<file path="src/rtl/ram_port_arbiter_pkg.sv">
// Shared types and defaults for the SUBLEQ RAM port arbiter.
// Holds the access-sequencer state encoding and the requester IDs.
package ram_port_arbiter_pkg;

   localparam int ADR_W_DEF = 8;
   localparam int DAT_W_DEF = 8;

   // Requester IDs double as bit positions in the arbiter request vector
   localparam logic REQ_CPU = 1'b0;
   localparam logic REQ_HST = 1'b1;

   typedef enum logic [1:0] {
      ST_IDLE   = 2'd0,
      ST_SETUP  = 2'd1,
      ST_STROBE = 2'd2,
      ST_HOLD   = 2'd3
   } arb_state_t;

endpackage

</file>
<file path="src/rtl/ram_port_arbiter_rr_arb2.sv">
// Two-way round-robin pick: a lone requester wins outright, and on contention
// the requester that was not served last wins.
module rr_arb2
   import ram_port_arbiter_pkg::*;
(
   input  logic [1:0] req,
   input  logic       last,
   output logic       owner,
   output logic       valid
);

   always_comb begin
      valid = |req;
      owner = REQ_CPU;
      if (req == 2'b11) begin
         owner = ~last;
      end else if (req[REQ_HST]) begin
         owner = REQ_HST;
      end
   end

endmodule

</file>
<file path="src/rtl/ram_port_arbiter.sv">
// Shares the SUBLEQ program/data RAM between the CPU control unit and the host
// loader, sequencing each granted access through SETUP/STROBE/HOLD on the RAM pins.
module ram_port_arbiter
   import ram_port_arbiter_pkg::*;
#(
   parameter int ADR_W    = ADR_W_DEF,
   parameter int DAT_W    = DAT_W_DEF,
   parameter int STRB_CYC = 1
)(
   input  logic             clk,
   input  logic             res,
   input  logic             cpu_req,
   input  logic             cpu_we,
   input  logic [ADR_W-1:0] cpu_adr,
   input  logic [DAT_W-1:0] cpu_wdat,
   output logic             cpu_gnt,
   output logic             cpu_done,
   output logic [DAT_W-1:0] cpu_rdat,
   input  logic             hst_req,
   input  logic             hst_we,
   input  logic [ADR_W-1:0] hst_adr,
   input  logic [DAT_W-1:0] hst_wdat,
   output logic             hst_gnt,
   output logic             hst_done,
   output logic [DAT_W-1:0] hst_rdat,
   output logic [ADR_W-1:0] ram_adr,
   output logic [DAT_W-1:0] ram_wdat,
   output logic             ram_dat_oe,
   input  logic [DAT_W-1:0] ram_rdat,
   output logic             ram_ena,
   output logic             ram_ope,
   output logic             ram_ctl,
   output logic             busy
);

   arb_state_t       state, next_state;
   logic [1:0]       strb_cnt;
   logic             strobe_last;
   logic             owner_q, last_q, we_q;
   logic             pick_owner, pick_valid;
   logic             grant;
   logic             sel_we;
   logic [ADR_W-1:0] sel_adr;
   logic [DAT_W-1:0] sel_wdat;
   logic             owner_nxt, we_nxt;

   rr_arb2 u_rr_arb2 (
      .req   ({hst_req, cpu_req}),
      .last  (last_q),
      .owner (pick_owner),
      .valid (pick_valid)
   );

   assign grant       = (state == ST_IDLE) && pick_valid;
   assign strobe_last = (strb_cnt == 2'(STRB_CYC - 1));
   assign sel_we      = (pick_owner == REQ_HST) ? hst_we   : cpu_we;
   assign sel_adr     = (pick_owner == REQ_HST) ? hst_adr  : cpu_adr;
   assign sel_wdat    = (pick_owner == REQ_HST) ? hst_wdat : cpu_wdat;
   assign owner_nxt   = grant ? pick_owner : owner_q;
   assign we_nxt      = grant ? sel_we     : we_q;
   assign busy        = (state != ST_IDLE);

   always_ff @(posedge clk or posedge res) begin
      if (res) begin
         state <= ST_IDLE;
      end else begin
         state <= next_state;
      end
   end

   always_comb begin
      next_state = state;
      case (state)
         ST_IDLE:   if (pick_valid) next_state = ST_SETUP;
         ST_SETUP:  next_state = ST_STROBE;
         ST_STROBE: if (strobe_last) next_state = ST_HOLD;
         ST_HOLD:   next_state = ST_IDLE;
         default:   next_state = ST_IDLE;
      endcase
   end

   // Pins are registered from the next state so they toggle exactly on state entry
   always_ff @(posedge clk or posedge res) begin
      if (res) begin
         ram_ena    <= 1'b1;
         ram_ope    <= 1'b1;
         ram_ctl    <= 1'b1;
         ram_dat_oe <= 1'b0;
         cpu_gnt    <= 1'b0;
         hst_gnt    <= 1'b0;
         cpu_done   <= 1'b0;
         hst_done   <= 1'b0;
      end else begin
         ram_ena    <= (next_state == ST_IDLE);
         ram_ope    <= ~(~we_nxt && ((next_state == ST_SETUP) || (next_state == ST_STROBE)));
         ram_ctl    <= ~(we_nxt && (next_state == ST_STROBE));
         ram_dat_oe <= we_nxt && (next_state != ST_IDLE);
         cpu_gnt    <= (next_state != ST_IDLE) && (owner_nxt == REQ_CPU);
         hst_gnt    <= (next_state != ST_IDLE) && (owner_nxt == REQ_HST);
         cpu_done   <= (next_state == ST_HOLD) && (owner_nxt == REQ_CPU);
         hst_done   <= (next_state == ST_HOLD) && (owner_nxt == REQ_HST);
      end
   end

   // Address, data and ownership are frozen at grant so they cannot move under the strobe
   always_ff @(posedge clk or posedge res) begin
      if (res) begin
         ram_adr  <= '0;
         ram_wdat <= '0;
         owner_q  <= REQ_CPU;
         we_q     <= 1'b0;
         last_q   <= REQ_HST;
         strb_cnt <= 2'd0;
      end else begin
         if (grant) begin
            ram_adr  <= sel_adr;
            ram_wdat <= sel_wdat;
            owner_q  <= pick_owner;
            we_q     <= sel_we;
            last_q   <= pick_owner;
         end
         if ((state == ST_STROBE) && !strobe_last) begin
            strb_cnt <= strb_cnt + 2'd1;
         end else begin
            strb_cnt <= 2'd0;
         end
      end
   end

   always_ff @(posedge clk or posedge res) begin
      if (res) begin
         cpu_rdat <= '0;
         hst_rdat <= '0;
      end else if ((state == ST_STROBE) && strobe_last && !we_q) begin
         if (owner_q == REQ_CPU) begin
            cpu_rdat <= ram_rdat;
         end else begin
            hst_rdat <= ram_rdat;
         end
      end
   end

endmodule
</file>
<file path="config.mk">
export PLATFORM = ihp-sg13g2
export DESIGN_NAME = ram_port_arbiter
export DESIGN_NICKNAME = d
export VERILOG_FILES = /design/src/rtl/ram_port_arbiter_pkg.sv /design/src/rtl/ram_port_arbiter_rr_arb2.sv /design/src/rtl/ram_port_arbiter.sv
export SDC_FILE = /design/constraint.sdc
export NUM_CORES = 1
export LEC_CHECK = 0
export ABC_AREA = 1
export ABC_CLOCK_PERIOD_IN_PS = 1600
export BUFFER_PORTS_ARGS = -buffer_cell sg13g2_buf_2
export CAP_MARGIN = 20
export CORE_UTILIZATION = 53
export DETAILED_ROUTE_END_ITERATION = 8
export GPL_TIMING_DRIVEN = 0
export PLACE_DENSITY = 0.91
export RECOVER_POWER = 50
export SYNTH_ARGS = -nofsm -noshare
export SYNTH_HDL_FRONTEND = slang
export SYNTH_HIERARCHICAL = 1
export SYNTH_SLANG_ARGS = --single-unit
</file>
<file path="constraint.sdc">
create_clock -name clk -period 1.6 [get_ports clk]
set_input_delay 0.08 -clock clk [delete_from_list [all_inputs] [get_ports clk]]
set_output_delay 0.08 -clock clk [all_outputs]
set_load 0.02 [all_outputs]
</file>
==> results of run 1 <==
-- area by class of cell --
type,instances,area share (%)
Buffer,12,2.47
Clock buffer,9,2.70
Clock inverter,1,0.112
Inverter,20,2.47
Multi-Input combinational cell,149,26.3
Sequential cell,47,47.6
Timing Repair Buffer,106,18.4
-- how the worst min path moves through the flow --
stage	from	endpoint	slack (ns)	cells past startpoint
finish	ram_rdat[1]	cpu_rdat[1]	0.03	3
global route	ram_rdat[1]	hst_rdat[1]	0.01	3
CTS	ram_rdat[1]	cpu_rdat[1]	0.02	3
detailed placement	ram_rdat[1]	cpu_rdat[1]	0.26	3
global placement	ram_rdat[3]	hst_rdat[3]	0.26	3
floorplan	ram_rdat[0]	cpu_rdat[0]	0.18	2
-- routing by layer --
layer / global-route usage [%] / vias up / routed length [um]
Metal1: - / 1015 / -
Metal2: 20.0 / 793 / 3920
Metal3: 12.7 / 69 / 3660
Metal4: 0.566 / 0 / 478
Metal5: 0 / - / 0
-- cells by family (layout without fill, tap and decap cells) --
group / count (synthesis) / count (layout) / share of synthesized area [%]
and+or+nand+nor: 111 / 111 / 24.2
DFF: 47 / 47 / 60.4
buffers and inverters: 32 / 148 / 6.28
AOI/OAI and AO/OA: 38 / 38 / 9.18
-- per-stage QoR --
stage	total power [mW]	cell area, um^2
floorplan	3.39	3810
global placement	3.94	4590
detailed placement	4.06	4740
CTS	4.50	4880
global route	4.69	4840
finish	4.42	4840
-- power groups by stage --
stage,logic (mW),registers (mW),clock network [mW]
final,1.50,2.49,0.443
after global routing,1.66,2.53,0.497
after CTS,1.56,2.49,0.456
after detailed placement,1.56,2.51,0
after global placement,1.44,2.50,0
after floorplan,0.659,2.73,0
-- state kept, by name (all words and copies together) (netlist names), 2 cells and up --
register	count
strb_cnt	2
hst_rdat	8
cpu_rdat	8
ram_adr	8
ram_wdat	8
state	2
-- layout by cell type (no fill, tap or decap) --
cell / count
nand2_1: 58
buf_2: 68
inv_1: 19
nor3_2: 1
nand4_1: 18
nand2b_1: 1
a21oi_2: 1
nor2b_1: 16
nor2_2: 2
inv_4: 2
nor2_1: 13
buf_8: 1
nor3_1: 2
a21oi_1: 17
o21ai_1: 20
buf_4: 11
dfrbpq_1: 47
buf_1: 47
-- worst max-delay path, cell delays in order (launching register included) --
cell and delay, ns:
dfrbpq_1 0.18, inv_1 0.05, a21oi_2 0.07, buf_1 0.08, buf_1 0.15, buf_1 0.15
buf_1 0.18, a21oi_1 0.11, o21ai_1 0.11
==> metrics.md, run 1 <==
| Metric | Value |
|---|---|
| Outcome | `completed` |
| Crit path DAT | `1.31 ns` |
| Final Net Count | `391` |
| DRC | `0` |
| Synth area leaders | `dfrbpq_1 60%, nand2_1 11%, nand4_1 5.1%, o21ai_1 4.8%, a21oi_1 4.0%` |
| I/O pin total | `87` |
| CTS tree | `built` |
| Logic pwr share | `between 30% and 40%` |
| Synth Flop Type | `dfrbpq_1` |
| R2r worst-path depth | `8` |
| Root Driver | `buf_4` |
| Slew Limit Fails | `0` |
| Die X | `around 120 um` |
| RSZ-0062 raised after global routing | `false` |
| Cts hold-fix bufs | `0` |
| Antenna Nets Post-Route | `0` |
| WL per Instance | `around 23 um` |
| Worst setup startpoint | `last_q` |
| H-tree depth | `3` |
| Well tap count | `0` |
| Synth cell types | `18` |
| Synth area leader | `dfrbpq_1` |
| Worst setup path class | `reg -> reg` |
| First-pass GRT wire length | `12500 um` |
| Finished Core Util | `just under 70%` |
| Final hold violation count | `0` |
| Area Overhead vs Synth | `26.9%` |
| Synth Instances | `between 200 and 250` |
| Max Clock Skew | `0.00473 ns` |
| Hold Slack | `about 0.033 ns` |
| Clock power share | `between 10% and 20%` |
| Post-synthesis register bit count | `47` |
| Worst Path Required | `1.69 ns` |
| FF/Latch Area | `2300 um^2` |
| DR pass1 iterations | `4` |
| CTS buffer count | `9` |
| Fin crit share | `76.2%` |
| # Post-CTS Setup Buffers | `0` |
| Fillers | `346` |
| Achievable Freq | `roughly 800 MHz` |
| Antenna cell count | `0` |
| Sum Neg Setup Slack | `0 ns` |
| Most common cell in the netlist | `nand2_1` |
| Finished Layout Cells | `about 340` |
| Share of layout cells above drive strength 1 | `25.0%` |
| Seq pwr share | `a little under three fifths` |
| Initial Util | `54.3%` |
| PortBufs | `86` |
| Max clock buf depth | `2` |
| 1st-iter DRT viols | `~130` |
| DP Wirelength | `slightly below 7000 um` |
| Post-Syn Nets | `~270` |
| # setup viols final | `0` |
| Flop-to-flop setup slack | `approximately 0.38 ns` |
| Internal power | `3.09 mW` |
| GRT Overall Usage | `approximately 8.1%` |
| Top post-synthesis cells by count | `58 x nand2_1, 47 x dfrbpq_1, 20 x o21ai_1` |
| Vias | `1877` |
| Crit-path max FO | `8` |
| Maxcap violations | `0` |
| Core Rows | `22` |
| Crit end category | `register` |
| Syn_area_per_cell | `16.7 um^2` |
| Critical Path End | `ram_adr[2]` |
| Synthesized cell area | `3810 um^2` |
| Gpl congestion | `0.571` |
| Multi-input logic area | `1270 um^2` |
| Slew headroom | `88.6%` |
| Core ar. | `between 7000 and 8000 um^2` |
| Vias per inst | `between 5 and 6` |
| Lkg Pwr | `around 170 nW` |
| Switching Share | `between 30% and 40%` |
| Sequential-to-total area share from yosys stat | `60.4%` |
| Slew @ Worst Pin | `0.287 ns` |
| CTS resizes | `0` |
| Worst Hold Class | `in -> reg` |
| Grt ovf | `0` |
| Max-fanout violation count | `0` |
| FF-to-FF Start | `last_q` |
| Sink Count | `47` |
| Worst slack, placed | `just under 0.4 ns` |
| Die ar. | `about 14000 um^2` |
| Initial antenna violation count | `0` |
| Final WL | `just over 8000 um` |
| Top cell type's share of synthesized area | `between 60% and 70%` |
| Inst Count DP | `around 330` |
| Reg-to-reg critical path endpoint | `ram_adr[2]` |
| Setup crit start kind | `register` |
| Min Tclk post-route | `1.22 ns` |
| Die Height | `between 100 and 150 um` |
| Maximum vdd ir drop | `between 6 and 7 mV` |
| Clock transition at path regs | `~0.040 ns` |
| Largest net degree at the start of global routing | `9` |
| Sw Pwr | `roughly 1.3 mW` |
| Clk Latency, worst-skew pair | `around 0.23 ns` |
| YS warnings | `4` |
| Pwr dens | `between 900 and 1000 nW/um^2` |
| Final worst slack | `0.380 ns` |
| Number of global-route vias before repair | `roughly 1900` |
No activity file was read; power rests on OpenSTA's default activity.
==> run 2, diff against run 1 <==
--- a/config.mk
+++ b/config.mk
@@ -6,13 +6,13 @@
 export NUM_CORES = 1
 export LEC_CHECK = 0
 export ABC_AREA = 1
-export ABC_CLOCK_PERIOD_IN_PS = 1600
+export ABC_CLOCK_PERIOD_IN_PS = 1100
 export BUFFER_PORTS_ARGS = -buffer_cell sg13g2_buf_2
 export CAP_MARGIN = 20
-export CORE_UTILIZATION = 53
+export CORE_UTILIZATION = 45
 export DETAILED_ROUTE_END_ITERATION = 8
 export GPL_TIMING_DRIVEN = 0
-export PLACE_DENSITY = 0.91
+export PLACE_DENSITY = 0.83
 export RECOVER_POWER = 50
 export SYNTH_ARGS = -nofsm -noshare
 export SYNTH_HDL_FRONTEND = slang
==> constraint.sdc (replaced) <==
create_clock -name clk -period 1.1 [get_ports clk]
set_input_delay 0.055 -clock clk [delete_from_list [all_inputs] [get_ports clk]]
set_output_delay 0.055 -clock clk [all_outputs]
set_load 0.02 [all_outputs]
==> run 2 against run 1 <==
Net effect: worst hold slack worse by 0.022 ns; global-route usage is 0.76 points lower; final cell count increased by 4.4%; core utilization down 5.4 points; clock skew fell by 0.0021 ns; via count is 4.2% higher; clock-buffer cell count stayed put; largest cell class unchanged; flip-flop and latch count stayed put; register-to-register slack worse by 0.29 ns; largest power group unchanged; design area grew 4.6%.
==> metrics.md, run 2 (same netlist as run 1, synthesis figures left out) <==
| Metric | Value |
|---|---|
| Inst Count DP | `335 (+0.30%)` |
| Maximum vdd ir drop | `12.1 mV (+86%)` |
| Initial antenna violation count | `0 (unchanged)` |
| CTS tree | `built` |
| Crit end category | `register` |
| Antenna cell count | `0 (unchanged)` |
| Maxcap violations | `0 (unchanged)` |
| Fin crit share | `91.5% (+15 points)` |
| Worst setup path class | `reg -> reg` |
| Final hold violation count | `0 (unchanged)` |
| H-tree depth | `3 (unchanged)` |
| First-pass GRT wire length | `12800 um (+2.8%)` |
| Core Rows | `23 (+4.5%)` |
| Achievable Freq | `993 MHz (+21%)` |
| Cell area after layout | `5060 um^2 (+4.6%)` |
| Outcome | `completed` |
| DRC | `0 (unchanged)` |
| Worst Hold Class | `in -> reg` |
| Core ar. | `7970 um^2 (+13%)` |
| Gpl congestion | `0.594 (+4.1%)` |
| PortBufs | `86 (unchanged)` |
| Hold EP | `hst_rdat[7]` |
| DP Wirelength | `6770 um (-0.22%)` |
| Final Net Count | `406 (+3.8%)` |
| # setup viols final | `0 (unchanged)` |
| Vias | `1955 (+4.2%)` |
| Sink Count | `47 (unchanged)` |
| Setup crit start kind | `register` |
| GR Util Metal4 | `0% (-0.57 points)` |
| Clock transition at path regs | `0.04 ns (about the same)` |
| GR Util Metal2 | `18.5% (-1.5 points)` |
| Vias per inst | `5.45 (-0.20%)` |
| Min Tclk post-route | `1.01 ns (-0.213 ns)` |
| Share of layout cells above drive strength 1 | `26.7% (+1.7 points)` |
| Slew headroom | `90.5% (+1.9 points)` |
| Die X | `127 um (+6.0%)` |
| Busiest layer in global routing | `Metal2` |
| Commonest non-fill, non-tap cell in the layout | `buf_2` |
| Final WL | `8560 um (+6.2%)` |
| Worst Path Required | `1.21 ns (-0.48 ns)` |
| Crit-path max FO | `8 (unchanged)` |
| Area Overhead vs Synth | `32.7%` |
| R2r worst-path depth | `6 (-2)` |
| Sum of routed wire segments on Metal2 | `4450 um (+13%)` |
| GRT Overall Usage | `7.32% (-0.76 points)` |
| DR pass1 iterations | `4 (unchanged)` |
| HP Start | `ram_rdat[7]` |
| Crit path DAT | `1.12 ns (-0.19 ns)` |
| Die ar. | `16100 um^2 (+12%)` |
| Largest net degree at the start of global routing | `9 (unchanged)` |
| Max-fanout violation count | `0 (unchanged)` |
| Finished Layout Cells | `359 (+4.4%)` |
| CTS buffer count | `9 (unchanged)` |
| Number of global-route vias before repair | `1973 (+2.2%)` |
| 1st-iter DRT viols | `96 (-27%)` |
| Antenna Nets Post-Route | `0 (unchanged)` |
| Metal3 Use GR | `11.6% (-1.1 points)` |
| FF-to-FF Start | `we_q` |
| Max clock buf depth | `2 (unchanged)` |
| Metal4 routed WL | `230 um (-52%)` |
| Slew Limit Fails | `0 (unchanged)` |
| Clk Latency, worst-skew pair | `0.23 ns (about the same)` |
| Sum Neg Setup Slack | `0 ns (unchanged)` |
| Commonest cells after routing, fill and taps aside | `74 x buf_2, 58 x nand2_1, 47 x dfrbpq_1` |
| Die Height | `127 um (+6.0%)` |
| Well tap count | `0 (unchanged)` |
| Reg-to-reg critical path endpoint | `cpu_rdat[5]` |
| Grt ovf | `0 (unchanged)` |
| Hold Path Cell Cnt | `3 (unchanged)` |
| Max Clock Skew | `0.00262 ns (-0.00211 ns)` |
| WL per Instance | `23.9 um (+1.8%)` |
| Area after DPL | `4750 um^2 (+0.15%)` |
| Slew @ Worst Pin | `0.239 ns (-0.0481 ns)` |
| Pwr dens | `1290 nW/um^2 (+42%)` |
| Lkg Pwr | `215 nW (+29%)` |
| Flop-to-flop setup slack | `0.09 ns (-0.29 ns)` |
| Initial Util | `47.8% (-6.4 points)` |
| Metal3 wire len | `3880 um (+6.1%)` |
| Hold Slack | `0.0110 ns (-0.0224 ns)` |
| Root Driver | `buf_4` |
| Final Total Pwr | `6.55 mW (+48%)` |
| I/O pin total | `87 (unchanged)` |
[run 2: worst max path at each step]
stage	from	slack, ns	cells after the start	end
floorplan	res	0.02	1	cpu_done
global placement	res	-0.29	2	ram_ope
detailed placement	last_q	-0.11	9	ram_wdat[4]
CTS	state[0]	0.003	7	hst_rdat[1]
global route	last_q	-0.003	9	ram_adr[2]
finish	we_q	0.09	6	cpu_rdat[5]
[run 2: power breakdown]
part | internal (mW) | switching [mW] | total, mW
clock | 0.303 | 0.341 | 0.644
sequential | 3.40 | 0.224 | 3.62
combinational | 0.869 | 1.41 | 2.28
[run 2: layout make-up]
class	instances	area, um^2
fill	413	2910
buffer	12	125
timing repair buffer	121	1110
multi-input combinational	149	1270
clock inverter	1	5.44
clock buffer	9	131
sequential	47	2300
inverter	20	120
[run 2: per-layer routing]
metal   vias up  share of wire (%)
Metal4        0                2.7
Metal1     1044                  -
Metal2      871                 52
Metal5        -                  0
Metal3       40                 45
[run 2: worst max-delay path, cell delays in order, from the launching register on]
cell,delay (ns)
dfrbpq_1,0.19
inv_1,0.05
buf_1,0.15
buf_1,0.13
buf_1,0.16
nand4_1,0.14
nand2_1,0.06
[run 2: stage by stage]
step | util (%) | worst slack, ns
6_report | 63.5 | 0.0931
5_1_grt | 63.5 | -0.00301
4_1_cts | 62.1 | 0.00305
3_5_place_dp | 59.5 | -0.112
3_3_place_gp | 57.6 | -0.292
2_1_floorplan | - | 0.0160
[run 2: timing repair]
item | 4_1_cts | 5_1_grt
resized for setup | 6 | 9
pin swaps | 0 | 2
setup buffers | 0 | 7
gates cloned | 0 | 0
endpoints found under the hold margin | 4 | 4
hold buffers | 3 | 4
endpoints found under the setup margin | 15 | 26
==> run 3, diff against run 2 <==
--- a/config.mk
+++ b/config.mk
@@ -12,7 +12,7 @@
 export CORE_UTILIZATION = 45
 export DETAILED_ROUTE_END_ITERATION = 8
 export GPL_TIMING_DRIVEN = 0
-export PLACE_DENSITY = 0.83
+export PLACE_DENSITY = 0.78
 export RECOVER_POWER = 50
 export SYNTH_ARGS = -nofsm -noshare
 export SYNTH_HDL_FRONTEND = slang
==> run 3 against run 2 <==
Net effect: register-to-register slack lost 0.03 ns; sequential share of layout area is 0.33 points higher; global-route usage about the same; critical path depth unchanged; final cell count down 1.1%; largest cell class unchanged; flip-flop and latch count is the same; sequential power about the same; first-iteration DRC count decreased by 21%; highest routed layer unchanged; non-clock buffer count decreased by 4.
==> metrics.md, run 3 (same netlist as run 1, synthesis figures left out) <==
| Metric | Value |
|---|---|
| Worst Hold Class | `in -> reg` |
| Achievable Freq | `966 MHz (-2.7%)` |
| GR Util Metal2 | `17.7% (-0.82 points)` |
| Outcome | `completed` |
| Commonest non-fill, non-tap cell in the layout | `buf_2` |
| Final Net Count | `402 (-0.99%)` |
| GRT Overall Usage | `7.29% (-0.038 points)` |
| Final WL | `8420 um (-1.7%)` |
| Slew Limit Fails | `0 (unchanged)` |
| Worst Path Required | `1.21 ns (about the same)` |
| Gpl congestion | `0.560 (-5.7%)` |
| Max-fanout violation count | `0 (unchanged)` |
| Well tap count | `0 (unchanged)` |
| I/O pin total | `87 (unchanged)` |
| Reg-to-reg critical path endpoint | `ram_wdat[0]` |
| Max Clock Skew | `0.00351 ns (+0.000899 ns)` |
| Initial Util | `47.8% (unchanged)` |
| DP Wirelength | `6680 um (-1.3%)` |
| Fin crit share | `94.1% (+2.6 points)` |
| Setup crit start kind | `register` |
| Die ar. | `16100 um^2 (unchanged)` |
| H-tree depth | `3 (unchanged)` |
| Lkg Pwr | `214 nW (-0.36%)` |
| Flop-to-flop setup slack | `0.06 ns (-0.03 ns)` |
| Clk Latency, worst-skew pair | `0.23 ns (about the same)` |
| Maxcap violations | `0 (unchanged)` |
| Area Overhead vs Synth | `31.8%` |
| Largest net degree at the start of global routing | `9 (unchanged)` |
| Die X | `127 um (unchanged)` |
| Min Tclk post-route | `1.04 ns (+0.0283 ns)` |
| WL per Instance | `23.7 um (-0.62%)` |
| PortBufs | `86 (unchanged)` |
| Max clock buf depth | `2 (unchanged)` |
| Worst setup path class | `reg -> reg` |
| Core Rows | `23 (unchanged)` |
| Crit end category | `register` |
| Core ar. | `7970 um^2 (unchanged)` |
| CTS tree | `built` |
| 1st-iter DRT viols | `76 (-21%)` |
| Pwr dens | `1300 nW/um^2 (+0.51%)` |
| Die Height | `127 um (unchanged)` |
| R2r worst-path depth | `6 (unchanged)` |
| Critical Path End | `ram_wdat[0]` |
| HP Start | `ram_rdat[5]` |
| Sink Count | `47 (unchanged)` |
| CTS buffer count | `9 (unchanged)` |
| First-pass GRT wire length | `12900 um (+0.28%)` |
| Commonest cells after routing, fill and taps aside | `77 x buf_2, 58 x nand2_1, 47 x dfrbpq_1` |
| Final Total Pwr | `6.54 mW (-0.21%)` |
| Grt ovf | `0 (unchanged)` |
| Crit path DAT | `1.15 ns (+0.03 ns)` |
| Antenna cell count | `0 (unchanged)` |
| Slew headroom | `90.1% (-0.33 points)` |
| Root Driver | `buf_4` |
| Number of global-route vias before repair | `2020 (+2.4%)` |
| Final worst slack | `0.0647 ns (-0.0283 ns)` |
| FF-to-FF Start | `state[1]` |
| Vias | `1897 (-3.0%)` |
| Crit-path max FO | `8 (unchanged)` |
| Cell area after layout | `5030 um^2 (-0.72%)` |
| # setup viols final | `0 (unchanged)` |
| DRC | `0 (unchanged)` |
| Busiest layer in global routing | `Metal2` |
| Metal3 Use GR | `12.1% (+0.49 points)` |
| Slew @ Worst Pin | `0.247 ns (+0.00830 ns)` |
| Share of layout cells above drive strength 1 | `28.2% (+1.4 points)` |
| Clock transition at path regs | `0.04 ns (about the same)` |
| DR pass1 iterations | `4 (unchanged)` |
| Area after DPL | `4740 um^2 (-0.15%)` |
| Initial antenna violation count | `0 (unchanged)` |
| Antenna Nets Post-Route | `0 (unchanged)` |
| Vias per inst | `5.34 (-1.9%)` |
| Worst setup startpoint | `state[1]` |
| Final hold violation count | `0 (unchanged)` |
| Maximum vdd ir drop | `10.2 mV (-16%)` |
| Worst slack, placed | `-0.0544 ns (+0.0579 ns)` |
| GR Util Metal4 | `0% (unchanged)` |
## run 3: worst min-delay path by stage
| stage | cells after the start | end |
|---|---|---|
| after floorplan | 2 | cpu_rdat[0] |
| after global placement | 3 | hst_rdat[3] |
| after detailed placement | 3 | cpu_rdat[3] |
| after CTS | 3 | cpu_rdat[0] |
| after global routing | 3 | cpu_rdat[6] |
| final | 3 | hst_rdat[5] |
## run 3: layer usage
metal	share of wire (%)	routed length (um)
Metal2	52	4350
Metal3	47	3950
Metal4	1.4	121
Metal5	0	0
## run 3: report_power, final
group / switching (mW) / total (mW) / internal, mW
sequential: 0.224 / 3.62 / 3.40
combinational: 1.40 / 2.26 / 0.862
clock: 0.350 / 0.653 / 0.303
## run 3: metrics by stage
stage / hold slack [ns] / utilization [%] / setup TNS (ns) / cells
floorplan: 0.158 / - / 0 / 228
global placement: 0.233 / 57.6 / -14.03 / 314
detailed placement: 0.240 / 59.5 / -0.634 / 334
CTS: 0.00282 / 61.8 / 0 / 347
global route: 0.00229 / 63.1 / -0.235 / 355
finish: 0.00826 / 63.1 / 0 / 355
## run 3: cell type report
type	instances	area [um^2]
timing repair buffer	117	1070
multi-input combinational	149	1280
clock buffer	9	131
clock inverter	1	5.44
fill	426	2940
inverter	20	120
sequential	47	2300
buffer	12	125
## run 3: what timing repair did
action,CTS,global route
setup buffers,1,4
hold buffers,2,4
cloned,0,0
endpoints found under the setup margin,22,30
endpoints found under the hold margin,2,4
resized for setup,4,12
pin swaps,2,1
## run 3: worst max-delay path: stages, from the launching register on
cell and delay (ns):
dfrbpq_1 0.21, nor3_2 0.24, inv_4 0.10, buf_2 0.11, buf_1 0.15, nand2_1 0.06, o21ai_1 0.05
